--- src/rtl/digit_write_scheduler.sv ---
// digit_write_scheduler
//
// Purpose: serialises digit writes from three requesters into a 4-digit
// scanning seven-segment driver. After reset it blanks all four digits in
// turn. After that it grants one pending write at a time, in round-robin
// order, and holds the write's number/currLED stable for HOLD_CYCLES cycles
// so the driver latches it when its scan reaches the selected digit.
//
// Ports:
//   clk                   rising-edge clock
//   rst                   asynchronous, active-low reset
//   req[2:0]              level request per requester
//   req_digit0..2 [1:0]   target digit index (0 = leftmost)
//   req_value0..2 [3:0]   value to write (10..15 display blank)
//   ack[2:0]              one-cycle completion pulse to the granted requester
//   busy                  high whenever the scheduler is not idle
//   number[3:0]           to driver `number`
//   currLED[3:0]          to driver `currLED`, one-hot or 0000
module digit_write_scheduler #(
  parameter int cycleBits   = 21,
  parameter int HOLD_CYCLES = 1600004
) (
  input  logic       clk,
  input  logic       rst,
  input  logic [2:0] req,
  input  logic [1:0] req_digit0,
  input  logic [1:0] req_digit1,
  input  logic [1:0] req_digit2,
  input  logic [3:0] req_value0,
  input  logic [3:0] req_value1,
  input  logic [3:0] req_value2,
  output logic [2:0] ack,
  output logic       busy,
  output logic [3:0] number,
  output logic [3:0] currLED
);

  typedef enum logic [1:0] {ST_INIT, ST_IDLE, ST_HOLD} state_t;

  localparam logic [cycleBits-1:0] CNT_ONE   = cycleBits'(1);
  localparam logic [cycleBits-1:0] HOLD_LAST = cycleBits'(HOLD_CYCLES);
  localparam logic [cycleBits-1:0] HOLD_PRE  = cycleBits'(HOLD_CYCLES - 1);
  localparam logic [3:0]           BLANK     = 4'hA;

  state_t               state_q, state_d;
  logic [1:0]           idx_q, idx_d;
  logic [1:0]           ptr_q, ptr_d;
  logic [1:0]           win_q, win_d;
  logic [1:0]           dig_q, dig_d;
  logic [3:0]           val_q, val_d;
  logic [cycleBits-1:0] cnt_q, cnt_d;
  logic [2:0]           ack_q, ack_d;
  logic                 busy_q, busy_d;
  logic [3:0]           number_q, number_d;
  logic [3:0]           led_q, led_d;

  logic                 grant_vld;
  logic [1:0]           grant_id;
  logic [1:0]           cand;
  logic [1:0]           sel_dig;
  logic [3:0]           sel_val;

  function automatic logic [3:0] digit_onehot(input logic [1:0] d);
    case (d)
      2'd0:    return 4'b1000;
      2'd1:    return 4'b0100;
      2'd2:    return 4'b0010;
      default: return 4'b0001;
    endcase
  endfunction

  function automatic logic [1:0] add_mod3(input logic [1:0] a, input logic [1:0] b);
    logic [2:0] s;
    s = {1'b0, a} + {1'b0, b};
    if (s >= 3'd3) s = s - 3'd3;
    return s[1:0];
  endfunction

  function automatic logic req_at(input logic [2:0] r, input logic [1:0] i);
    case (i)
      2'd0:    return r[0];
      2'd1:    return r[1];
      2'd2:    return r[2];
      default: return 1'b0;
    endcase
  endfunction

  function automatic logic [2:0] ack_onehot(input logic [1:0] w);
    case (w)
      2'd0:    return 3'b001;
      2'd1:    return 3'b010;
      default: return 3'b100;
    endcase
  endfunction

  // Round-robin pick: walk from the farthest candidate back to ptr so the
  // candidate closest to ptr is the last (winning) assignment.
  always_comb begin
    grant_vld = 1'b0;
    grant_id  = ptr_q;
    cand      = ptr_q;
    for (int k = 2; k >= 0; k--) begin
      cand = add_mod3(ptr_q, 2'(k));
      if (req_at(req, cand)) begin
        grant_vld = 1'b1;
        grant_id  = cand;
      end
    end
  end

  always_comb begin
    case (grant_id)
      2'd0:    begin sel_dig = req_digit0; sel_val = req_value0; end
      2'd1:    begin sel_dig = req_digit1; sel_val = req_value1; end
      default: begin sel_dig = req_digit2; sel_val = req_value2; end
    endcase
  end

  // Outputs are computed for the state being entered, so the registered
  // outputs always describe the current state.
  always_comb begin
    state_d  = state_q;
    idx_d    = idx_q;
    ptr_d    = ptr_q;
    win_d    = win_q;
    dig_d    = dig_q;
    val_d    = val_q;
    cnt_d    = cnt_q;
    ack_d    = 3'b000;
    busy_d   = busy_q;
    number_d = number_q;
    led_d    = led_q;

    case (state_q)
      ST_INIT: begin
        // cnt_q is 0 only in the reset cycle; 1..HOLD_CYCLES count the
        // cycles already shown for the current blanking index.
        busy_d   = 1'b1;
        number_d = BLANK;
        if (cnt_q == HOLD_LAST) begin
          if (idx_q == 2'd3) begin
            state_d = ST_IDLE;
            idx_d   = 2'd0;
            cnt_d   = '0;
            led_d   = 4'b0000;
            busy_d  = 1'b0;
          end else begin
            idx_d = idx_q + 2'd1;
            cnt_d = CNT_ONE;
            led_d = digit_onehot(idx_q + 2'd1);
          end
        end else begin
          cnt_d = cnt_q + CNT_ONE;
          led_d = digit_onehot(idx_q);
        end
      end

      ST_IDLE: begin
        led_d  = 4'b0000;
        busy_d = 1'b0;
        if (grant_vld) begin
          state_d  = ST_HOLD;
          win_d    = grant_id;
          dig_d    = sel_dig;
          val_d    = sel_val;
          cnt_d    = CNT_ONE;
          ptr_d    = add_mod3(grant_id, 2'd1);
          number_d = sel_val;
          led_d    = digit_onehot(sel_dig);
          busy_d   = 1'b1;
        end
      end

      ST_HOLD: begin
        if (cnt_q == HOLD_LAST) begin
          state_d = ST_IDLE;
          cnt_d   = '0;
          led_d   = 4'b0000;
          busy_d  = 1'b0;
        end else begin
          cnt_d = cnt_q + CNT_ONE;
          // Raise ack for the final hold cycle.
          if (cnt_q == HOLD_PRE) ack_d = ack_onehot(win_q);
        end
      end

      default: begin
        state_d = ST_INIT;
        idx_d   = 2'd0;
        cnt_d   = '0;
      end
    endcase
  end

  always_ff @(posedge clk or negedge rst) begin
    if (!rst) begin
      state_q  <= ST_INIT;
      idx_q    <= 2'd0;
      ptr_q    <= 2'd0;
      win_q    <= 2'd0;
      dig_q    <= 2'd0;
      val_q    <= 4'd0;
      cnt_q    <= '0;
      ack_q    <= 3'b000;
      busy_q   <= 1'b1;
      number_q <= BLANK;
      led_q    <= 4'b0000;
    end else begin
      state_q  <= state_d;
      idx_q    <= idx_d;
      ptr_q    <= ptr_d;
      win_q    <= win_d;
      dig_q    <= dig_d;
      val_q    <= val_d;
      cnt_q    <= cnt_d;
      ack_q    <= ack_d;
      busy_q   <= busy_d;
      number_q <= number_d;
      led_q    <= led_d;
    end
  end

  assign ack     = ack_q;
  assign busy    = busy_q;
  assign number  = number_q;
  assign currLED = led_q;

endmodule

--- config.mk ---
export PLATFORM = asap7
export DESIGN_NAME = digit_write_scheduler
export DESIGN_NICKNAME = d
export VERILOG_FILES = /design/src/rtl/digit_write_scheduler.sv
export SDC_FILE = /design/constraint.sdc
export NUM_CORES = 1
export LEC_CHECK = 0
export ABC_CLOCK_PERIOD_IN_PS = 645
export BUFFER_PORTS_ARGS = -buffer_cell BUFx2_ASAP7_75t_R
export CORE_MARGIN = 1
export CORE_UTILIZATION = 46
export CORNER = WC
export DETAILED_ROUTE_END_ITERATION = 6
export HOLD_SLACK_MARGIN = 15.0
export PLACE_DENSITY = 0.75
export SYNTH_ARGS = -nofsm -noshare
export SYNTH_HDL_FRONTEND = slang
export SYNTH_SLANG_ARGS = --single-unit
--- constraint.sdc ---
# times in ps, capacitances in fF
create_clock -name clk -period 645 [get_ports clk]
set_input_delay 64.5 -clock clk [delete_from_list [all_inputs] [get_ports clk]]
set_output_delay 64.5 -clock clk [all_outputs]
set_load 1 [all_outputs]
**Yosys cells after proc, flatten, opt, wreduce, memory -nomap -nowiden**

Cells that the tools add are included.
W data, S select, Z words.

- Bits in registers: 41
- Bits of input ports: 23
- Output and inout port bits: 12
- Logic and storage cells: 110

- Add/subtract/negate cells: 9
- Magnitude comparators: 4
- Equality and inequality tests: 23
- Multiplexer cells: 47
- Bitwise logic cells: 1
- Reductions and logical operators: 17

Operators by type and width:

| operator | number |
|---|---|
| $mux W21 | 3 |
| $pmux W21 S3 | 1 |
| $pmux W4 S3 | 4 |
| $eq A21 B21 Y1 const B | 2 |
| $mux W2 | 13 |
| $add A21 B1 Y21 const B | 1 |
| $mux W4 | 5 |
| $eq A2 B1 Y1 const B | 9 |
| $logic_not A2 Y1 | 9 |
| $eq A2 B2 Y1 const B | 8 |
| $pmux W4 S2 | 2 |
| $pmux W1 S3 | 4 |
| $ge A3 B2 Y1 const B | 3 |
| $mux W3 | 3 |
| $mux W1 | 8 |
| $ne A2 B2 Y1 const B | 4 |
| $pmux W2 S2 | 2 |
| $reduce_and A2 Y1 | 4 |
| $sub A2 B2 Y2 const B | 4 |
| $add A2 B1 Y3 const B | 2 |
| $pmux W2 S3 | 1 |
| $pmux W3 S2 | 1 |
| $reduce_and A4 Y1 | 1 |
| $add A2 B2 Y3 const B | 1 |
| other kinds (6) | 6 |

**Logic depth before layout (Yosys ltp)**

Gate-level depths: netlist of the first run.

- Depth in word-level cells: 14
- Mapped depth: 8
- Depth with buffers taken out: 7

**Least setup slack after synthesis of the first run**

Ideal clock, no wire load.

- Path kind: flip-flop to flip-flop
- Start point: register cnt_q[0]
- End point: register cnt_q[20]
- Setup time: 33.9 ps
- Arrival: 540.2 ps
- Path slack: 70.9 ps
- Cell stages (with the launch flop): 8
- Period minus slack after synthesis: 574.1 ps
- Cells stage by stage: DFFASRHQNx1 OR5x1 OR5x1 OR4x1 OR3x1 OR3x1 XNOR2x1 AND2x2

- Longest elaborated chain between the ends: 3

RTL lines:

| what | line | RTL |
|---|---|---|
| from (decl) | 51 | `logic [cycleBits-1:0] cnt_q, cnt_d;` |
| from (signal assigned) | 215 | `cnt_q <= cnt_d;` |
| $add A21 B1 Y21 / $eq A21 B21 Y1 (equally long branches) | n/a |  |
| $mux W21 (on tied branches) | 175, 140 |  |
| $pmux W21 S3 * | 134 | `case (state_q)` |

Mark *: on every way between the ends. The rest lies on a longest branch, timed or not.
A chain may end at the register's enable or synchronous reset.

**Worst setup path after layout of the first run**

Ends and elaborated chain as after synthesis.

==> results of run 1 <==
registers in the layout, summed over array words and instances (netlist names):
name,cells
cnt_q,21
currLED,4
number,4
ack,3
idx_q,2
ptr_q,2
state_q,2
win_q,2
busy,1
power by group:
| group | switching, W | internal, W | total (W) |
|---|---|---|---|
| clock | 0.0000182 | 0.0000115 | 0.0000296 |
| combinational | 0.00000561 | 0.00000406 | 0.0000100 |
| sequential | 0 | 0.0000347 | 0.0000348 |
repair_timing:
item,4_1_cts,5_1_grt
gates resized for setup,0,0
hold buffers,2,0
hold endpoints to repair,2,0
layout make-up:
type	count	area share (%)
Tie cell	41	4.325
Multi-Input combinational cell	163	41.10
Clock buffer	7	1.477
Tap cell	64	4.501
Timing Repair Buffer	41	7.208
Inverter	37	3.903
Sequential cell	41	37.48
layer usage:
| metal | global-route usage (%) | up-vias | part of all wire [%] | wire length [um] |
|---|---|---|---|---|
| M1 | - | 988 | - | - |
| M2 | 15.71 | 1401 | 38 | 244 |
| M3 | 15.32 | 135 | 51 | 327 |
| M4 | 2.690 | 18 | 8.4 | 54 |
| M5 | 2.162 | 0 | 2.5 | 16 |
| M6 | 0 | 0 | 0 | 0 |
| M7 | 0 | - | 0 | 0 |
Yosys cell counts, drive strengths merged:
library cell	number
AOI22	3
XNOR2	7
AND3	14
OA21	8
AND2	15
BUF	15
AND5	5
OA22	1
AO22	3
OR4	4
NOR3	1
OR3	15
XOR2	4
NOR2	7
OA211	6
OAI22	2
OAI21	6
DFFASRHQN	41
NAND2	11
OR5	2
AO32	10
NAND3	2
OA33	1
AO21	19
TIEHI	1
INV	37
OR2	9
AND4	3
AOI21	5
critical path: stages, from the launching register on:
cell and delay [ps]:
DFFASRHQNx1 125, OR5x1 104, OR5x1 86, OR4x1 77, OR3x1 62, OR3x1 55
XNOR2x1 19, AND2x2 31
cell usage in the layout, fill, tap and decap left out, drive strengths merged:
master / instances
AOI22: 3
OA21: 8
AND3: 14
OAI22: 2
OAI21: 6
DFFASRHQN: 41
BUF: 48
XOR2: 4
AO32: 10
NAND3: 2
AND5: 5
AND2: 15
OR2: 9
OR3: 15
AOI21: 5
AO22: 3
OA211: 6
OA22: 1
OR4: 4
NOR2: 7
XNOR2: 7
TIEHI: 41
INV: 37
AND4: 3
NAND2: 11
OR5: 2
AO21: 19
OA33: 1
NOR3: 1
path summary, 6_finish.rpt:
check	from	endpoint	slack (ps)	depth (start not counted)
worst max-delay path	cnt_q[0]$_DFFE_PN0P_	cnt_q[20]$_DFFE_PN0P_	58	7
worst min-delay path	rst	cnt_q[11]$_DFFE_PN0P_	15	1
worst max register to register	cnt_q[0]$_DFFE_PN0P_	cnt_q[20]$_DFFE_PN0P_	58	7
worst min register to register	number[3]$_DFFE_PN1P_	number[3]$_DFFE_PN1P_	83	1
max in group asynchronous	rst	number[3]$_DFFE_PN1P_	459	2
min in group clk	req_value2[1]	number[1]$_DFFE_PN1P_	32	4
stage by stage:
| stage | total power, W | setup slack (ps) |
|---|---|---|
| floorplan | 0.00004219 | 70.90 |
| global placement | 0.00004573 | 77.71 |
| detailed placement | 0.00004583 | 72.37 |
| CTS | 0.00007472 | 61.77 |
| global route | 0.00007734 | 49.20 |
| finish | 0.00007447 | 58.46 |
cells by family after synthesis:
logic type                share of synthesized area [%]
DFF                                               43.98
and+or+nand+nor                                   23.27
AOI/OAI and AO/OA                                 19.93
other                                            0.1238
xor gates and xnor gates                          5.033
buffers and inverters                             7.673
==> key figures, run 1 <==
Floorplanning
  – Die H: 10.77 um
  – Initial core utilization: a little under half
  – Total core area: about 75 sq um
  – Site Rows: 32
  – Ports: 35
  – Die area: about 120 sq um
  – DIE WIDTH: approximately 11 um

Power and ir drop
  – Lkg Pwr: about 450 nW
  – Maximum vdd ir drop: between 0.6 and 0.7 mV
  – Power density cells: 1796 nW/um^2

Routing
  – Vias per std cell: between 6 and 7
  – Initial DRT Pass Iterations: 3
  – Total number of vias: approximately 2.5k
  – Final ANT Viol Nets: 0
  – DRC viols: 0
  – Routed wire length per instance: 1.632 um
  – DRT iter0 DRCs: between 90 and 100
  – Drt total wl: approximately 640 um

STA
  – Fmax: between 1.5 and 2 GHz
  – Final worst-path cycle share: 90.94%
  – Worst-Margin Slew: around 220 ps
  – Final setup TNS: 0 ps
  – Hold slack: approximately 15 ps
  – Final hold vios: 0
  – Final setup viols: 0
  – Max-slew headroom: about a third
  – RSZ-0062 raised after global routing: no
  – Post-route minimum period: just under 600 ps
  – Final Max Tran Viols: 0
  – Worst Skew: 9.027 ps

Global routing
  – Tot GR Track Use: around 7.3%
  – Global route total overflow: 0
  – Vias in the first global route: about 2.5k
  – Largest net degree at the start of global routing: 33
  – First-pass GRT wire length: 1100 um

CTS
  – Clk slew on worst S/H paths: 55 ps
  – Post-CTS setup buffer count: 0
  – CTS H-tree lvls: 2
  – Clock root buffer: BUFx2
  – CTS Buf Count: 5
  – CTS tree: done
  – Sink Count: about 40
  – Worst-Skew Late Latency: around 80 ps
  – Max clock buf depth: 2

Final layout
  – # nets final: 353
  – Area delta synth->final: 17.33%
  – Fill count: slightly above 400
  – Design Area, Final: slightly above 40 sq um
  – Ratio of cells with drive above 1 in the final layout: 29.70%
  – Reg area: 15.54 sq um
  – Ant. Diodes: 0
  – Final Util: 55.20%
  – Non-Filler Instances: 394
  – Area occupied by multi-input gates: ~17 sq um

Yosys
  – Cell count after synthesis: 257
  – Synth area leader: DFFASRHQNx1
  – Synth area leaders: DFFASRHQNx1 44%, AO21x1 4.7%, INVx1 4.6%
  – Seq/Total Area, Yosys: between 40 and 50%
  – Share of Yosys cell area claimed by the top area cell type: between 40 and 50%
  – Synthesized cell area: about 35 sq um
  – Synth cell types: 30
  – Syn Area/Cell: about 0.14 sq um
  – Yosys warnings: 1
  – #FFs+latches synth: a little over 40

Critical path
  – Setup crit start kind: register
  – WP data required: between 600 and 700 ps
  – Crit path capture type: register
  – CP Max Fanout: 6
  – Critical path type: register to register
  – Critical Path AT: 639 ps

Placement
  – Port-buffer cells: 34
  – HPWL after DPL: 484.5 um
  – DP Area: 40.71 sq um
  – Placed Cells: about 390
  – RD Place Congestion: 0.5436

Min path
  – HP Class: input port to asynchronous set/reset pin

Status
  – Outcome: completed

Run
  – Maxcap violations: 0
Note: power is estimated with default switching activity, not from simulation.
==> inputs of run 2 (changes only) <==
--- a/config.mk
+++ b/config.mk
@@ -8,11 +8,11 @@
 export ABC_CLOCK_PERIOD_IN_PS = 645
 export BUFFER_PORTS_ARGS = -buffer_cell BUFx2_ASAP7_75t_R
 export CORE_MARGIN = 1
-export CORE_UTILIZATION = 46
+export CORE_UTILIZATION = 58
 export CORNER = WC
 export DETAILED_ROUTE_END_ITERATION = 6
 export HOLD_SLACK_MARGIN = 15.0
-export PLACE_DENSITY = 0.75
+export PLACE_DENSITY = 0.89
 export SYNTH_ARGS = -nofsm -noshare
 export SYNTH_HDL_FRONTEND = slang
 export SYNTH_SLANG_ARGS = --single-unit
==> run 2 against run 1 <==
- global-route usage is 1.2 points higher
- worst setup slack better by 2.2 ps
- sequential share of layout area rose by 0.079 points
- critical path depth stayed put
- combinational power about the same
- final cell count shrank 1.5%
- total power up 1.6%
- clock skew is 1.1 ps lower
- sequential power about the same
- register-to-register slack better by 2 ps
- first-iteration DRC count fell by 74%
- largest power group unchanged
==> key figures, run 2 (same netlist as run 1, synthesis figures left out) <==
Final layout
  – Ant. Diodes: 0
  – Most common cell after layout, fill and taps aside: BUFx2
  – # nets final: 354
  – Ratio of cells with drive above 1 in the final layout: 30.12%
  – Non-Filler Instances: 388
  – Final Util: 70.39%
  – Largest reg by FF count: cnt_q
  – Most frequent cells in the layout: 48 x BUFx2, 41 x DFFASRHQNx1, 41 x TIEHIx1
  – Max reg flops: 21
  – Design Area, Final: 41.38 sq um
  – Area delta synth->final: 17.08%

Placement
  – HPWL after DPL: around 500 um
  – Port-buffer cells: 34
  – Placed Cells: between 300 and 400
  – RD Place Congestion: roughly 0.57
  – DP Area: slightly above 40 sq um

STA
  – Final Max Tran Viols: 0
  – Post-route minimum period: roughly 600 ps
  – RSZ-0062 raised after global routing: no
  – Max-slew headroom: approximately 39%
  – Final hold vios: 0
  – Final setup TNS: 0 ps
  – Final worst-path cycle share: around nine tenths
  – Worst-Margin Slew: 193.9 ps
  – Final setup viols: 0
  – Worst Skew: around 7.9 ps
  – Fmax: roughly 1.7 GHz

Critical path
  – WP data required: ~700 ps
  – Critical Path AT: about 640 ps
  – Crit path capture type: register
  – CP Max Fanout: 6
  – Setup crit start kind: register
  – Critical path type: register to register

Floorplanning
  – Initial core utilization: around three fifths
  – Die H: between 9 and 10 um
  – Die area: slightly below 100 sq um
  – Site Rows: 28
  – Ports: 35
  – DIE WIDTH: around 10 um
  – Total core area: roughly 59 sq um

Routing
  – Initial DRT Pass Iterations: 4
  – DRC viols: 0
  – DRT iter0 DRCs: 24
  – Final ANT Viol Nets: 0
  – Total number of vias: around 2.6k
  – Vias per std cell: 6.611
  – Drt total wl: roughly 650 um
  – Routed wire length per instance: 1.668 um

Global routing
  – First-pass GRT wire length: 1085 um
  – Largest net degree at the start of global routing: 29
  – GR Layer Usage M3: 18.96%
  – Tot GR Track Use: around 8.5%
  – Grt M2 use: about 17%
  – Grt M4 use: around 2.8%
  – Vias in the first global route: approximately 2.6k
  – Global route total overflow: 0
  – Busiest grt layer: M3

CTS
  – Post-CTS resize count: 0
  – Clock root buffer: BUFx2
  – CTS Buf Count: 5
  – Worst-Skew Late Latency: 81 ps
  – Post-CTS setup buffer count: 0
  – Max clock buf depth: 2
  – CTS tree: done
  – Sink Count: between 40 and 50
  – Clk slew on worst S/H paths: 56 ps
  – CTS H-tree lvls: 2

Status
  – Outcome: completed

Power and ir drop
  – Power density cells: roughly 1800 nW/um^2
  – Lkg Pwr: approximately 450 nW
  – Maximum vdd ir drop: 0.7112 mV
  – Post-layout total power: approximately 0.000076 W

Run
  – Maxcap violations: 0

Min path
  – HP Class: input port to asynchronous set/reset pin
## run 2: cell count changes in the layout (fill, tap and decap cells not counted), sizes merged
cell / delta
BUF: +1
INV: +1
## run 2: timing repair
| item | in CTS | in global routing |
|---|---|---|
| hold buffers | 3 | 0 |
| endpoints found under the setup margin | 0 | 0 |
| endpoints found under the hold margin | 26 | 0 |
## run 2: per-stage QoR
step                      hold WS, ps  setup WS [ps]
after floorplan                 21.66          70.90
after global placement          83.18          78.57
after detailed placement        85.74          70.06
after CTS                       30.94          59.23
after global routing            32.03          42.82
final                           30.96          60.65
## run 2: metal layers
layer	vias up	wire, um
M3	145	352
M1	993	-
M5	2	21
M7	-	0
M4	23	53
M2	1402	220
M6	0	0
## run 2: worst paths after layout
check                                            from                    end  slack, ps  cells after the start
worst max-delay path             cnt_q[0]$_DFFE_PN0P_  cnt_q[20]$_DFFE_PN0P_         61                      7
worst max register to register   cnt_q[0]$_DFFE_PN0P_  cnt_q[20]$_DFFE_PN0P_         61                      7
worst min-delay path                              rst  number[0]$_DFFE_PN0P_         31                      2
max in group asynchronous                         rst  cnt_q[19]$_DFFE_PN0P_        466                      3
min in group clk                        req_value2[1]  number[1]$_DFFE_PN1P_         34                      4
worst min register to register  number[3]$_DFFE_PN1P_  number[3]$_DFFE_PN1P_         84                      1
## run 2: final cells by class
| cell class | count | area [sq um] |
|---|---|---|
| Clock buffer | 7 | 0.6124 |
| Clock inverter | 1 | 0.07290 |
| Fill cell | 302 | 17.41 |
| Inverter | 37 | 1.618 |
| Multi-Input combinational cell | 163 | 17.04 |
| Sequential cell | 41 | 15.54 |
| Tap cell | 56 | 1.633 |
| Tie cell | 41 | 1.793 |
| Timing Repair Buffer | 42 | 3.062 |
## run 2: critical path, stage by stage (launching register included)
cell and delay (ps):
DFFASRHQNx1 129, OR5x1 104, OR5x1 83, OR4x1 77, OR3x1 61, OR3x1 55, XNOR2x1 19, AND2x2 31
## run 2: where the power goes
| part | switching, W | internal (W) | total (W) |
|---|---|---|---|
| Sequential | 0 | 0.0000347 | 0.0000348 |
| Combinational | 0.00000567 | 0.00000412 | 0.0000101 |
| Clock | 0.0000187 | 0.0000120 | 0.0000307 |
==> inputs of run 3 (changes only) <==
==> config.mk (replaced) <==
export PLATFORM = asap7
export DESIGN_NAME = digit_write_scheduler
export DESIGN_NICKNAME = d
export VERILOG_FILES = /design/src/rtl/digit_write_scheduler.sv
export SDC_FILE = /design/constraint.sdc
export NUM_CORES = 1
export LEC_CHECK = 0
export ABC_CLOCK_PERIOD_IN_PS = 675
export BUFFER_PORTS_ARGS = -buffer_cell BUFx2_ASAP7_75t_R
export CORE_MARGIN = 1
export CORE_UTILIZATION = 63
export CORNER = WC
export DETAILED_ROUTE_END_ITERATION = 6
export HOLD_SLACK_MARGIN = 15.0
export PLACE_DENSITY = 0.95
export SYNTH_ARGS = -nofsm -noshare
export SYNTH_HDL_FRONTEND = slang
export SYNTH_SLANG_ARGS = --single-unit
==> constraint.sdc (replaced) <==
# times in ps, capacitances in fF
create_clock -name clk -period 675 [get_ports clk]
set_input_delay 33.75 -clock clk [delete_from_list [all_inputs] [get_ports clk]]
set_output_delay 33.75 -clock clk [all_outputs]
set_load 1 [all_outputs]
==> run 3 against run 2 <==
- global-route usage rose by 0.49 points
- total power fell by 2.9%
- core utilization rose by 6.7 points
- register-to-register slack improved by 7 ps
- first-iteration DRC count rose by 100%
- design area rose by 1.2%
- final cell count rose by 1.3%
- worst hold slack got worse by 9.7 ps
- routed wire length fell by 2.2%
- critical path depth did not move
==> key figures, run 3 (same netlist as run 1, synthesis figures left out) <==
Status
  – Outcome: completed

Global routing
  – Tot GR Track Use: 9.031%
  – First-pass GRT wire length: 1042 um
  – Vias in the first global route: about 2.4k
  – Global route total overflow: 0
  – Largest net degree at the start of global routing: 32

Critical path
  – Worst Setup SP: cnt_q[0]$_DFFE_PN0P_
  – Number of cells on the critical path: 7
  – Setup crit start kind: register
  – Crit path to: cnt_q[20]$_DFFE_PN0P_
  – RR Startpoint: cnt_q[0]$_DFFE_PN0P_
  – R2r setup slk: between 60 and 70 ps
  – Critical path type: register to register
  – Largest stage delay on the critical path: approximately 130 ps
  – CP bufs+invs: 0
  – Cell family with most CP delay: simple AND/OR/NAND/NOR gates
  – CP Max Fanout: 6
  – Crit path capture type: register
  – Reg2reg end: cnt_q[20]$_DFFE_PN0P_
  – CP max stage cell: DFFASRHQNx1
  – Crit-path cells: OR5x1 -> OR5x1 -> OR4x1 -> OR3x1 -> OR3x1 -> XNOR2x1 -> AND2x2
  – Worst Reg2Reg Path Length in Cells: 7
  – Critical Path AT: roughly 660 ps
  – WP data required: between 700 and 800 ps

Routing
  – Total number of vias: between 2k and 3k
  – DRC viols: 0
  – Initial DRT Pass Iterations: 4
  – Final ANT Viol Nets: 0
  – Routed wire length per instance: between 1.5 and 2 um
  – Vias per std cell: slightly below 7
  – Drt total wl: 633 um
  – DRT iter0 DRCs: 48

STA
  – RSZ-0062 raised after global routing: no
  – Worst Skew: about 8.2 ps
  – Final setup viols: 0
  – Final setup TNS: 0 ps
  – Worst-Margin Slew: around 200 ps
  – Fmax: ~1.6 GHz
  – Final hold vios: 0
  – Max-slew headroom: 36.83%
  – Post-route minimum period: approximately 610 ps
  – Final Max Tran Viols: 0
  – Final worst-path cycle share: 89.99%

Power and ir drop
  – Lkg Pwr: 456.6 nW
  – Maximum vdd ir drop: ~0.60 mV
  – Power density cells: between 1500 and 2000 nW/um^2

Final layout
  – Most common cell after layout, fill and taps aside: BUFx2
  – Design Area, Final: 41.86 sq um
  – Area delta synth->final: 18.44%
  – Area occupied by multi-input gates: approximately 17 sq um
  – # nets final: around 360
  – Reg area: about 16 sq um
  – Max reg flops: 21
  – Most frequent cells in the layout: 54 x BUFx2, 41 x DFFASRHQNx1, 41 x TIEHIx1
  – Fill count: 264
  – Largest reg by FF count: cnt_q
  – Ant. Diodes: 0
  – Ratio of cells with drive above 1 in the final layout: between 30% and 40%

Run
  – Maxcap violations: 0

CTS
  – CTS tree: done
  – Clk slew on worst S/H paths: around 57 ps
  – Sink Count: between 40 and 50
  – Post-CTS resize count: 0
  – CTS H-tree lvls: 2
  – Worst-Skew Late Latency: about 80 ps
  – Clock root buffer: BUFx2
  – CTS Buf Count: 5
  – Max clock buf depth: 2

Min path
  – HP Class: input port to register

Placement
  – RD Place Congestion: 0.5730
  – Port-buffer cells: 34
  – DP Area: between 40 and 50 sq um
  – HPWL after DPL: 468.6 um

Floorplanning
  – Die area: roughly 90 sq um
  – Initial core utilization: around two thirds
  – Site Rows: 27
  – Die H: around 9.5 um
  – Ports: 35
  – Total core area: between 50 and 60 sq um
  – DIE WIDTH: 9.489 um
run 3: changes by cell type in the layout (fill, tap and decap cells not counted), sizes merged:
| cell | previous run | this run |
|---|---|---|
| INV | 38 | 39 |
| BUF | 49 | 55 |
run 3: final cells by class:
type	count	area share (%)
inverter	37	3.866
clock inverter	2	0.3483
tie	41	4.284
clock buffer	6	1.358
tap	54	3.762
sequential	41	37.13
timing repair buffer	49	8.534
multi-input combinational	163	40.72
run 3: layer usage:
| layer | track usage [%] | routed length, um | up-vias |
|---|---|---|---|
| M1 | - | - | 1005 |
| M5 | 3.503 | 30 | 0 |
| M6 | 0 | 0 | 0 |
| M7 | 0 | 0 | - |
| M3 | 18.06 | 313 | 220 |
| M4 | 2.251 | 81 | 36 |
| M2 | 20.34 | 207 | 1390 |
run 3: repair_timing:
action                    4_1_cts  5_1_grt
hold endpoints to repair       15        6
hold buffers                    9        2
setup buffers                   0        0
run 3: worst register-to-register path: stages, from the launching register on:
cell and delay (ps):
DFFASRHQNx1 127, OR5x1 104, OR5x1 102, OR4x1 82
OR3x1 62, OR3x1 55, XNOR2x1 19, AND2x2 31
run 3: through the flow:
step | util (%) | cells | worst slack (ps) | power [W] | hold slack [ps]
2_1_floorplan | - | 297 | 100.9 | 0.00004033 | -9.092
3_3_place_gp | 74.26 | 374 | 87.38 | 0.00004364 | 44.79
3_5_place_dp | 74.26 | 374 | 81.61 | 0.00004376 | 45.45
4_1_cts | 76.78 | 391 | 69.74 | 0.00007347 | 15.33
5_1_grt | 77.05 | 393 | 56.99 | 0.00007603 | 16.99
6_report | 77.05 | 393 | 67.58 | 0.00007349 | 21.23
run 3: how the worst min path moves through the flow:
stage	end	from	slack, ps	depth (start not counted)
floorplan	busy$_DFFE_PN1P_	rst	-9	0
global placement	currLED[1]$_DFFE_PN0P_	rst	45	1
detailed placement	currLED[3]$_DFFE_PN0P_	rst	45	1
CTS	currLED[3]$_DFFE_PN0P_	rst	15	4
global route	number[1]$_DFFE_PN1P_	req_value1[1]	17	4
finish	number[1]$_DFFE_PN1P_	req_value1[1]	21	4
run 3: power breakdown:
part,leakage [nW],switching [W],internal (W)
registers,82.7,0,0.0000332
clock network,11.1,0.0000180,0.0000119
logic,363,0.00000560,0.00000440
total,457,0.0000236,0.0000494
